===== src/rtl/alt_pulse_pkg.sv =====
// Shared types and constants for the alternating pulse receiver.
// Contents: FSM state enum, error-bit indices, timer width.
package alt_pulse_pkg;

    // Width of the gap and high-length timers
    localparam int unsigned TMR_W = 8;

    // Bit positions inside out_err
    localparam int unsigned ERR_OVF   = 0;
    localparam int unsigned ERR_STUCK = 1;

    typedef enum logic [1:0] {
        IDLE = 2'd0,
        HIGH = 2'd1,
        LOW  = 2'd2,
        DONE = 2'd3
    } state_e;

endpackage


===== src/rtl/pulse_edge_det.sv =====
// Previous-sample register with rise/fall strobes for a single-bit line.
// Ports:
//   clk, rst  - clock, asynchronous active-high reset
//   pulse_i   - line sampled every cycle
//   rise_c    - pulse_i=1 while previous sample was 0 (combinational)
//   fall_c    - pulse_i=0 while previous sample was 1 (combinational)
module pulse_edge_det (
    input  logic clk,
    input  logic rst,
    input  logic pulse_i,
    output logic rise_c,
    output logic fall_c
);

    logic pulse_q;

    // Previous sample, updated unconditionally
    always_ff @(posedge clk or posedge rst) begin
        if (rst) begin
            pulse_q <= 1'b0;
        end else begin
            pulse_q <= pulse_i;
        end
    end

    assign rise_c = pulse_i & ~pulse_q;
    assign fall_c = ~pulse_i & pulse_q;

endmodule


===== src/rtl/alt_pulse_rx.sv =====
// Alternating pulse train receiver: counts rising edges within a burst,
// ends the burst after GAP_TIMEOUT low samples and hands the count out
// through a valid/ready report.
// Ports:
//   clk, rst   - clock, asynchronous active-high reset
//   pulse_in   - pulse line, synchronous to clk
//   out_valid  - report available (held until accepted)
//   out_ready  - consumer accepts the report
//   out_count  - pulses counted in the burst (saturating)
//   out_err    - [0] count overflow, [1] stuck-high abort
//   busy       - receiver not in IDLE
module alt_pulse_rx
    import alt_pulse_pkg::*;
#(
    parameter int unsigned CNT_W       = 8,
    parameter int unsigned GAP_TIMEOUT = 4,
    parameter int unsigned MAX_HIGH    = 16
) (
    input  logic             clk,
    input  logic             rst,
    input  logic             pulse_in,
    output logic             out_valid,
    input  logic             out_ready,
    output logic [CNT_W-1:0] out_count,
    output logic [1:0]       out_err,
    output logic             busy
);

    localparam logic [CNT_W-1:0] CNT_MAX = '1;

    state_e             state_q, state_d;
    logic [CNT_W-1:0]   count_q, count_d;
    logic [1:0]         err_q, err_d;
    logic [TMR_W-1:0]   gap_q, gap_d;
    logic [TMR_W-1:0]   hi_len_q, hi_len_d;
    logic               out_valid_q, out_valid_d;
    logic               busy_q, busy_d;
    logic               rise_c, fall_c;

    pulse_edge_det u_edge (
        .clk     (clk),
        .rst     (rst),
        .pulse_i (pulse_in),
        .rise_c  (rise_c),
        .fall_c  (fall_c)
    );

    // State and counter registers
    always_ff @(posedge clk or posedge rst) begin
        if (rst) begin
            state_q     <= IDLE;
            count_q     <= '0;
            err_q       <= '0;
            gap_q       <= '0;
            hi_len_q    <= '0;
            out_valid_q <= 1'b0;
            busy_q      <= 1'b0;
        end else begin
            state_q     <= state_d;
            count_q     <= count_d;
            err_q       <= err_d;
            gap_q       <= gap_d;
            hi_len_q    <= hi_len_d;
            out_valid_q <= out_valid_d;
            busy_q      <= busy_d;
        end
    end

    // Next-state and counter update. In HIGH the previous sample is always 1
    // and in LOW always 0, so fall_c/rise_c are exactly "line low"/"line high".
    always_comb begin
        state_d  = state_q;
        count_d  = count_q;
        err_d    = err_q;
        gap_d    = gap_q;
        hi_len_d = hi_len_q;

        unique case (state_q)
            IDLE: begin
                if (rise_c) begin
                    state_d  = HIGH;
                    count_d  = CNT_W'(1);
                    hi_len_d = TMR_W'(1);
                end
            end
            HIGH: begin
                if (fall_c) begin
                    gap_d   = TMR_W'(1);
                    // A timeout of one ends the burst on the first low
                    state_d = (gap_d == TMR_W'(GAP_TIMEOUT)) ? DONE : LOW;
                end else begin
                    hi_len_d = hi_len_q + TMR_W'(1);
                    if (hi_len_d == TMR_W'(MAX_HIGH)) begin
                        err_d[ERR_STUCK] = 1'b1;
                        state_d          = DONE;
                    end
                end
            end
            LOW: begin
                if (rise_c) begin
                    state_d  = HIGH;
                    hi_len_d = TMR_W'(1);
                    if (count_q == CNT_MAX) begin
                        err_d[ERR_OVF] = 1'b1;
                    end else begin
                        count_d = count_q + CNT_W'(1);
                    end
                end else begin
                    gap_d = gap_q + TMR_W'(1);
                    if (gap_d == TMR_W'(GAP_TIMEOUT)) begin
                        state_d = DONE;
                    end
                end
            end
            DONE: begin
                // Line activity is ignored until the report is taken
                if (out_ready) begin
                    state_d  = IDLE;
                    count_d  = '0;
                    err_d    = '0;
                    gap_d    = '0;
                    hi_len_d = '0;
                end
            end
            default: begin
                state_d = IDLE;
            end
        endcase

        out_valid_d = (state_d == DONE);
        busy_d      = (state_d != IDLE);
    end

    assign out_valid = out_valid_q;
    assign out_count = count_q;
    assign out_err   = err_q;
    assign busy      = busy_q;

endmodule

===== config.mk =====
export PLATFORM = asap7
export DESIGN_NAME = alt_pulse_rx
export DESIGN_NICKNAME = d
export VERILOG_FILES = /design/src/rtl/alt_pulse_pkg.sv /design/src/rtl/pulse_edge_det.sv /design/src/rtl/alt_pulse_rx.sv
export SDC_FILE = /design/constraint.sdc
export NUM_CORES = 1
export LEC_CHECK = 0
export BUFFER_PORTS_ARGS = -buffer_cell BUFx2_ASAP7_75t_R
export CORE_MARGIN = 1
export CORE_UTILIZATION = 35
export CORNER = BC
export CTS_CLUSTER_DIAMETER = 25
export DETAILED_ROUTE_END_ITERATION = 10
export SLEW_MARGIN = 0
export SYNTH_ARGS = -nofsm -noshare
export SYNTH_HDL_FRONTEND = slang
export SYNTH_SLANG_ARGS = --single-unit

===== constraint.sdc =====
# times in ps, capacitances in fF
create_clock -name clk -period 590 [get_ports clk]
set_clock_uncertainty 10 [all_clocks]
set_input_delay 88.5 -clock clk [delete_from_list [all_inputs] [get_ports clk]]
set_output_delay 88.5 -clock clk [all_outputs]
set_load 1 [all_outputs]

==> results.sh, run 1 <==
export IMPL_worstPathRequired_ps=604
export IMPL_dieArea_um2=114
export IMPL_path_clk_slew_ps=21
export IMPL_hold_start="gap_q[1]$_DFFE_PP0P_"
export IMPL_postSynthAreaPerCell_um2=0.135
export IMPL_p_leak_nw=14.5
export IMPL_via_per_inst=5.98
export IMPL_status="complete, no violations"
export IMPL_ys_seq_area_frac=0.448
export IMPL_finalHoldViolCount=0
export IMPL_cts_sinks=31
export IMPL_drtAntennaViolNets=0
export IMPL_tns_ps=0
export IMPL_cts_setup_buffers=0
export IMPL_io_buffers=15
export IMPL_drt_wl_total_um=451
export IMPL_hold_end="gap_q[1]$_DFFE_PP0P_"
export IMPL_clk_path_buf_depth=2
export IMPL_drc=0
export IMPL_synth_top_cells_by_area="DFFASRHQNx1 45%, AO21x1 7.0%, OA21x2 5.1%"
export IMPL_setup_viol=0
export IMPL_ff2ff_path_depth=5
export IMPL_vias=1799
export IMPL_tightest_slew_ps=190
export IMPL_wl_m4_um=34
export IMPL_num_rows=31
export IMPL_die_width_um=10.7
export IMPL_fin_crit_sh=0.398
export IMPL_dp_hpwl_um=339
export IMPL_dr_pass1_iters=2
export IMPL_synth_top_area_cell="DFFASRHQNx1"
export IMPL_nets=243
export IMPL_ios=16
export IMPL_holdPathStages=1
export IMPL_relSlewSlack=0.407
export IMPL_cts_buffers=5
export IMPL_r2r_end="gap_q[1]$_DFFE_PP0P_"
export IMPL_pwr_density_cell_mw_per_mm2=9160
export IMPL_initial_core_util=0.365
export IMPL_rsz0062_at_grt="false"
export IMPL_setup_ws_ps=355
export IMPL_cts_max_level=2
export IMPL_cts_tree="done"
export IMPL_wire_per_inst_um=1.50
export IMPL_ff2ff_setup_slack_ps=355
export IMPL_holdBufCountCts=0
export IMPL_clockRootBuffer="BUFx2"
export IMPL_final_layout_size_suffix_gt1_frac=0.247
export IMPL_grt_first_pass_wirelength_um=758
export IMPL_fill_cells=385
export IMPL_startpoint_type="flip-flop"
export IMPL_syn_inst=194
export IMPL_synthDistinctLibCells=30
export IMPL_core_um2=71.9
export IMPL_place_congestion=0.542
export IMPL_fin_crit_ps=235
export IMPL_cp_max_fo=14
export IMPL_synth_seq_cells=31
export IMPL_layout_common_cells="31 x DFFASRHQNx1, 31 x TIEHIx1, 28 x INVx1"
export IMPL_ir_drop_v=0.00205
export IMPL_max_cap_violations=0
export IMPL_min_path_type="reg2reg"
export IMPL_dp_slack_ps=328
export IMPL_r2r_start="state_q[0]$_DFF_PP0_"
export IMPL_path_class="reg2reg"
export IMPL_area_growth_pct=16.2
export IMPL_first_global_vias=1660
export IMPL_chipHeight_um=10.7
export IMPL_slew_violations=0
export IMPL_grt_usage=0.0522
export IMPL_synth_top_area_frac=0.448
export IMPL_drtIter0Drc=53
export IMPL_m3RoutedLength_um=209
export IMPL_cp_arrival_ps=250
export IMPL_cp_end_kind="flip-flop"
export IMPL_cts_resized=0
export IMPL_wl_m2_um=196
export IMPL_max_freq_mhz=4260
export IMPL_synth_warnings=1
export IMPL_diodes=0
export IMPL_clk_latency_ps=36
export IMPL_grt_max_degree=32
export IMPL_netlist_area_um2=26.2
export IMPL_gr_total_overflow=0
## where the power goes
group	internal, mW	switching [mW]
clock network	0.0304	0.0259
logic	0.0565	0.0647
registers	0.0755	0.0257
## cell usage after synthesis (all sizes together)
cell type,number
AND4,5
OA21,13
AO21,21
OR5,2
NOR2,6
NOR3,1
NAND2,10
OR3,9
OR2,10
OAI22,1
OA211,4
INV,29
BUF,7
AND3,13
AO32,2
AND2,7
AOI21,2
OAI21,9
DFFASRHQN,31
OR4,6
NAND3,1
AOI22,2
TIEHI,1
AND5,1
AO221,1
## worst max-delay path by stage
stage | start | depth (start not counted) | end | slack [ps]
global route | state_q[0]$_DFF_PP0_ | 5 | gap_q[1]$_DFFE_PP0P_ | 346
global placement | pulse_in | 6 | gap_q[1]$_DFFE_PP0P_ | 329
detailed placement | pulse_in | 6 | gap_q[1]$_DFFE_PP0P_ | 328
floorplan | pulse_in | 6 | gap_q[1]$_DFFE_PP0P_ | 362
CTS | state_q[0]$_DFF_PP0_ | 5 | gap_q[1]$_DFFE_PP0P_ | 356
finish | state_q[0]$_DFF_PP0_ | 5 | gap_q[1]$_DFFE_PP0P_ | 355
## cell type report
class / count / area [um^2] / share of cell area
clock buffer: 7 / 0.773 / 0.0254
inverter: 29 / 1.31 / 0.0431
multi-input combinational: 126 / 12.4 / 0.406
sequential: 31 / 11.8 / 0.386
tap: 62 / 1.81 / 0.0594
tie: 31 / 1.36 / 0.0445
timing repair buffer: 15 / 1.09 / 0.0359
## sequential cells by signal, summed over array words and instances (netlist names)
register        flops
gap_q               8
hi_len_q            8
out_count           8
out_err             2
state_q             2
busy                1
out_valid           1
u_edge.pulse_q      1
## cell families (layout without fill, tap and decap cells)
kind of cell / count (synthesis) / in the layout / synth area share
AOI/OAI and AO/OA: 55 / 55 / 0.219
buffers and inverters: 36 / 51 / 0.0784
DFF: 31 / 31 / 0.448
other: 1 / 31 / 0.00167
and+or+nand+nor: 71 / 71 / 0.253
## per-layer routing
metal,up-vias,track usage,share of wire
M6,0,0,0
M5,0,0.0150,0.024
M4,7,0.0180,0.075
M1,725,-,-
M3,61,0.0975,0.46
M7,-,0,0
M2,1006,0.125,0.43
## per-stage QoR
step	hold WS [ps]	utilization	power, mW	instances	cell area [um^2]
final	35.6	0.424	0.279	301	30.5
after global routing	36.5	0.424	0.291	301	30.5
after CTS	35.3	0.424	0.280	301	30.5
after detailed placement	35.1	0.413	0.224	294	29.7
after global placement	34.5	0.413	0.224	294	29.7
after floorplan	32.2	-	0.220	224	27.5
## worst max-delay path, stage by stage, from the launching register on
cell	delay [ps]
DFFASRHQNx1	78
INVx1	20
OR3x2	35
AND3x1	35
OR4x1	34
OAI21x1	7
Note: power is estimated with default switching activity, not from simulation.
==> inputs of run 2 (changes only) <==
--- a/config.mk
+++ b/config.mk
@@ -5,6 +5,7 @@
 export SDC_FILE = /design/constraint.sdc
 export NUM_CORES = 1
 export LEC_CHECK = 0
+export ABC_AREA = 1
 export BUFFER_PORTS_ARGS = -buffer_cell BUFx2_ASAP7_75t_R
 export CORE_MARGIN = 1
 export CORE_UTILIZATION = 35
==> constraint.sdc (replaced) <==
# times in ps, capacitances in fF
create_clock -name clk -period 210 [get_ports clk]
set_clock_uncertainty 10 [all_clocks]
set_input_delay 31.5 -clock clk [delete_from_list [all_inputs] [get_ports clk]]
set_output_delay 31.5 -clock clk [all_outputs]
set_load 1 [all_outputs]
==> results.sh, run 2 <==
export IMPL_place_congestion=0.510
export IMPL_drtIter0Drc=74
export IMPL_tns_ps=0
export IMPL_dp_hpwl_um=358
export IMPL_num_rows=32
export IMPL_first_global_vias=1723
export IMPL_finalHoldViolCount=0
export IMPL_netlist_area_um2=28.2
export IMPL_cts_buffers=5
export IMPL_async_flop_share=1.00
export IMPL_initial_core_util=0.366
export IMPL_tightest_slew_ps=56.7
export IMPL_path_class="reg2reg"
export IMPL_clk_path_buf_depth=2
export IMPL_setup_ws_ps=8.32
export IMPL_diodes=0
export IMPL_ir_drop_v=0.00682
export IMPL_synthXorXnorAreaFrac=0.0171
export IMPL_syn_inst=203
export IMPL_cp_arrival_ps=225
export IMPL_synth_common_cells="32 x INVx1, 31 x DFFASRHQNx1, 19 x NOR2x1, 16 x NAND2x1, 15 x OAI21x1"
export IMPL_synth_compound_area_frac=0.210
export IMPL_synthFlopType="DFFASRHQNx1"
export IMPL_grt_usage=0.0491
export IMPL_ys_seq_area_frac=0.417
export IMPL_synth_top_cells_by_area="DFFASRHQNx1 42%, OAI21x1 6.2%, NOR2x1 5.9%"
export IMPL_cp_max_fo=6
export IMPL_vias=1869
export IMPL_dr_pass1_iters=3
export IMPL_fin_crit_sh=0.960
export IMPL_io_buffers=15
export IMPL_drc=0
export IMPL_clk_latency_ps=37
export IMPL_grt_first_pass_wirelength_um=774
export IMPL_setup_viol=0
export IMPL_synth_warnings=1
export IMPL_dp_slack_ps=5.22
export IMPL_dp_cells=323
export IMPL_m4_usage=0.0152
export IMPL_whs_ps=0.843
export IMPL_max_cap_violations=0
export IMPL_min_path_type="in2async"
export IMPL_worstPathRequired_ps=233
export IMPL_path_clk_slew_ps=21
export IMPL_postSynthAreaPerCell_um2=0.139
export IMPL_synth_seq_cells=31
export IMPL_via_per_inst=5.56
export IMPL_ios=16
export IMPL_gr_total_overflow=0
export IMPL_busiest_layer="M2"
export IMPL_p_seq_frac=0.261
export IMPL_cts_max_level=2
export IMPL_combPwrFrac=0.597
export IMPL_synth_comb_area_leader="simple AND/OR/NAND/NOR gates"
export IMPL_synthSimpleGateAreaFrac=0.278
export IMPL_sw_frac_of_total=0.457
export IMPL_max_freq_mhz=4960
export IMPL_fill_cells=403
export IMPL_p_leak_nw=17.5
export IMPL_path_buf_inv=3
export IMPL_drt_wl_total_um=458
export IMPL_cp_end_kind="flip-flop"
export IMPL_slew_violations=0
export IMPL_use_m2=0.121
export IMPL_yosysMostFrequentCell="INVx1"
export IMPL_regArea_um2=11.8
export IMPL_slowest_stage="DFFASRHQNx1"
export IMPL_synth_top_area_cell="DFFASRHQNx1"
export IMPL_fin_crit_ps=202
export IMPL_worstPathCellList="INVx5, AND3x4, INVx4, AND3x4, OAI21x1, BUFx3, NAND3x1, OAI21x1"
export IMPL_synthDistinctLibCells=28
export IMPL_status="complete, no violations"
export IMPL_synth_top_area_frac=0.417
export IMPL_drtAntennaViolNets=0
export IMPL_stdcell_count=336
export IMPL_layout_common_cells="32 x INVx1, 31 x DFFASRHQNx1, 31 x TIEHIx1"
export IMPL_grt_max_degree=32
export IMPL_p_sw_mw=0.498
export IMPL_die_width_um=11.0
export IMPL_rsz0062_at_grt="false"
export IMPL_area_growth_pct=23.2
export IMPL_cp_top_family="flip-flops"
export IMPL_multi_input_area_um2=14.3
export IMPL_pwr_density_cell_mw_per_mm2=31400
export IMPL_dieArea_um2=121
export IMPL_grt_m3_usage=0.0865
export IMPL_synth_adder_area_share=0
export IMPL_relSlewSlack=0.823
export IMPL_final_common_cell="INVx1"
export IMPL_p_int_mw=0.592
export IMPL_core_um2=77.0
export IMPL_wire_per_inst_um=1.36
export IMPL_cts_tree="done"
export IMPL_final_layout_size_suffix_gt1_frac=0.305
export IMPL_clockPowerShare=0.142
export IMPL_nets=275
export IMPL_chipHeight_um=11.0
export IMPL_max_stage_delay_ps=65
export IMPL_cts_sinks=31
export IMPL_startpoint_type="flip-flop"
export IMPL_clockRootBuffer="BUFx2"
## run 2: tightest hold or removal path, stage by stage
cell	delay [ps]
BUFx2	10
INVx1	6
BUFx6f	22
## run 2: cell type report
type,instances,area share
Multi-Input combinational cell,130,0.412
Sequential cell,31,0.338
Timing Repair Buffer,33,0.0793
Inverter,39,0.0550
Tap cell,64,0.0537
Tie cell,31,0.0390
Clock buffer,8,0.0227
## run 2: worst paths after layout
check	from	endpoint	slack, ps	cells after the start
worst max-delay path	state_q[1]$_DFF_PP0_	out_count[2]$_DFFE_PP0P_	8	8
worst min-delay path	rst	out_valid$_DFF_PP0_	0.8	3
worst max register to register	state_q[1]$_DFF_PP0_	out_count[2]$_DFFE_PP0P_	8	8
worst min register to register	out_err[1]$_DFFE_PP0P_	out_err[1]$_DFFE_PP0P_	29	1
max in group asynchronous	rst	state_q[1]$_DFF_PP0_	173	3
min in group clk	out_ready	out_err[0]$_DFFE_PP0P_	5	3
## run 2: metrics by stage
step	power (mW)	cell area, um^2	utilization
4_1_cts	1.08	34.4	0.447
2_1_floorplan	0.812	29.5	-
5_1_grt	1.14	34.7	0.451
3_5_place_dp	0.921	33.4	0.434
6_report	1.09	34.7	0.451
3_3_place_gp	0.919	33.4	0.434
## run 2: layer usage
metal  share of wire  wire (um)  up-vias
M1                 -          -      761
M2              0.45        205     1040
M3              0.46        210       57
M4             0.059         27       11
M5             0.031         14        0
M6                 0          0        0
M7                 0          0        -
## run 2: kinds of logic (layout without fill, tap and decap cells)
| logic type | after synthesis | in the layout |
|---|---|---|
| XOR/XNOR | 3 | 3 |
| AO/OA/AOI/OAI | 54 | 54 |
| buffers and inverters | 41 | 80 |
| flip-flops | 31 | 31 |
| other | 1 | 31 |
| AND/OR/NAND/NOR | 73 | 73 |
## run 2: power by group through the flow
stage	registers, mW	logic, mW	clock network [mW]
2_1_floorplan	0.283	0.529	0
3_3_place_gp	0.290	0.629	0
4_1_cts	0.285	0.633	0.158
3_5_place_dp	0.290	0.631	0
5_1_grt	0.288	0.683	0.165
6_report	0.285	0.651	0.154
## run 2: what timing repair did
item,4_1_cts,5_1_grt
setup buffers,0,3
hold buffers,2,0
setup endpoints to repair,0,6
hold endpoints to repair,1,0
resized for setup,0,2
==> inputs of run 3 (changes only) <==
--- a/config.mk
+++ b/config.mk
@@ -10,6 +10,7 @@
 export CORE_MARGIN = 1
 export CORE_UTILIZATION = 35
 export CORNER = BC
+export CTS_BUF_LIST = BUFx4_ASAP7_75t_R
 export CTS_CLUSTER_DIAMETER = 25
 export DETAILED_ROUTE_END_ITERATION = 10
 export SLEW_MARGIN = 0
==> results.sh, run 3 (synthesis gave the netlist of run 2 again) <==
export IMPL_status="complete, no violations"
export IMPL_clockRootBuffer="BUFx4"
export IMPL_r2r_start="state_q[1]$_DFF_PP0_"
export IMPL_drc=0
export IMPL_drtAntennaViolNets=0
export IMPL_fill_cells=401
export IMPL_slowest_stage="DFFASRHQNx1"
export IMPL_cts_sinks=31
export IMPL_cts_max_level=2
export IMPL_worstPathCellList="NAND2x2, OR2x6, NAND2x1, AO21x2, INVx2, OA21x2, OAI21x1"
export IMPL_setup_ws_ps=6.86
export IMPL_fin_crit_ps=203
export IMPL_first_global_vias=1736
export IMPL_layout_common_cells="32 x INVx1, 31 x DFFASRHQNx1, 31 x TIEHIx1"
export IMPL_postLayoutCoreUtil=0.451
export IMPL_whs_ps=2.74
export IMPL_cts_tree="done"
export IMPL_dp_slack_ps=5.22
export IMPL_min_path_type="in2reg"
export IMPL_rsz0062_at_grt="false"
export IMPL_crit_start="state_q[1]$_DFF_PP0_"
export IMPL_max_stage_delay_ps=64
export IMPL_cp_max_fo=5
export IMPL_tightest_slew_ps=56.7
export IMPL_finalHoldViolCount=0
export IMPL_tns_ps=0
export IMPL_fin_crit_sh=0.967
export IMPL_via_per_inst=5.61
export IMPL_drtIter0Drc=71
export IMPL_path_class="reg2reg"
export IMPL_grt_usage=0.0494
export IMPL_grt_max_degree=32
export IMPL_dp_hpwl_um=358
export IMPL_place_congestion=0.510
export IMPL_max_freq_mhz=4920
export IMPL_cp_end_kind="flip-flop"
export IMPL_clk_path_buf_depth=2
export IMPL_relSlewSlack=0.823
export IMPL_die_width_um=11.0
export IMPL_p_leak_nw=17.5
export IMPL_dr_pass1_iters=2
export IMPL_core_um2=77.0
export IMPL_startpoint_type="flip-flop"
export IMPL_final_common_cell="INVx1"
export IMPL_nets=276
export IMPL_dieArea_um2=121
export IMPL_area_growth_pct=23.2
export IMPL_ir_drop_v=0.00696
export IMPL_vias=1891
export IMPL_worstPathRequired_ps=236
export IMPL_setup_viol=0
export IMPL_slew_violations=0
export IMPL_pwr_density_cell_mw_per_mm2=31200
export IMPL_io_buffers=15
export IMPL_initial_core_util=0.366
export IMPL_clk_latency_ps=41
export IMPL_final_layout_size_suffix_gt1_frac=0.308
export IMPL_gr_total_overflow=0
export IMPL_wire_per_inst_um=1.36
export IMPL_hold_start="out_ready"
export IMPL_diodes=0
export IMPL_cts_buffers=5
export IMPL_drt_wl_total_um=460
export IMPL_path_clk_slew_ps=15
export IMPL_ios=16
export IMPL_chipHeight_um=11.0
export IMPL_grt_first_pass_wirelength_um=779
export IMPL_max_cap_violations=0
export IMPL_num_rows=32
export IMPL_cp_arrival_ps=229
run 3: cell count changes in the layout (fill, tap and decap cells not counted):
| cell | previous run | this run |
|---|---|---|
| BUFx2 | 23 | 18 |
| BUFx4 | 0 | 6 |
| BUFx8 | 2 | 0 |
| INVx2 | 3 | 6 |
| INVx3 | 2 | 1 |
run 3: metrics by stage:
stage,instance area [um^2],total power [mW],instances
final,34.7,1.08,337
after global routing,34.7,1.13,337
after CTS,34.4,1.07,334
after detailed placement,33.4,0.921,323
after global placement,33.4,0.919,323
after floorplan,29.5,0.812,233
run 3: worst paths after layout:
check	depth (start not counted)	slack [ps]	to
max	7	7	gap_q[2]$_DFFE_PP0P_
max reg2reg	7	7	gap_q[2]$_DFFE_PP0P_
max in group asynchronous	4	165	u_edge.pulse_q$_DFF_PP0_
min	3	3	out_err[0]$_DFFE_PP0P_
min reg2reg	1	29	out_err[1]$_DFFE_PP0P_
min in group asynchronous	4	10	out_valid$_DFF_PP0_
run 3: timing repair:
item                       in CTS  in global routing
resized for setup               0                  1
hold endpoints to repair        6                  0
setup buffers                   0                  3
hold buffers                    3                  0
setup endpoints to repair       0                  5
run 3: layout make-up:
class                      instances  area [um^2]  area share
inverter                          39         1.90      0.0546
sequential                        31         11.8       0.338
multi-input combinational        130         14.3       0.412
clock inverter                     2        0.117     0.00336
tie                               31         1.36      0.0390
clock buffer                       6        0.612      0.0176
tap                               64         1.87      0.0537
timing repair buffer              34         2.83      0.0814
run 3: critical path: cells and delay by family (launching register included):
family	cells	cell delay [ps]
and+or+nand+nor	3	56
DFF	1	64
AOI/OAI and AO/OA	3	52
buffers and inverters	1	14
run 3: layer usage:
layer	wire length, um	vias up	track usage
M1	-	763	-
M2	206	1050	0.122
M3	213	64	0.0873
M4	26	14	0.0152
M5	14	0	0.0195
M6	0	0	0
M7	0	-	0
run 3: power breakdown:
part / total (mW) / internal [mW] / switching (mW)
Combinational: 0.651 / 0.277 / 0.374
Clock: 0.148 / 0.0711 / 0.0770
Sequential: 0.286 / 0.235 / 0.0502
Total: 1.08 / 0.583 / 0.501
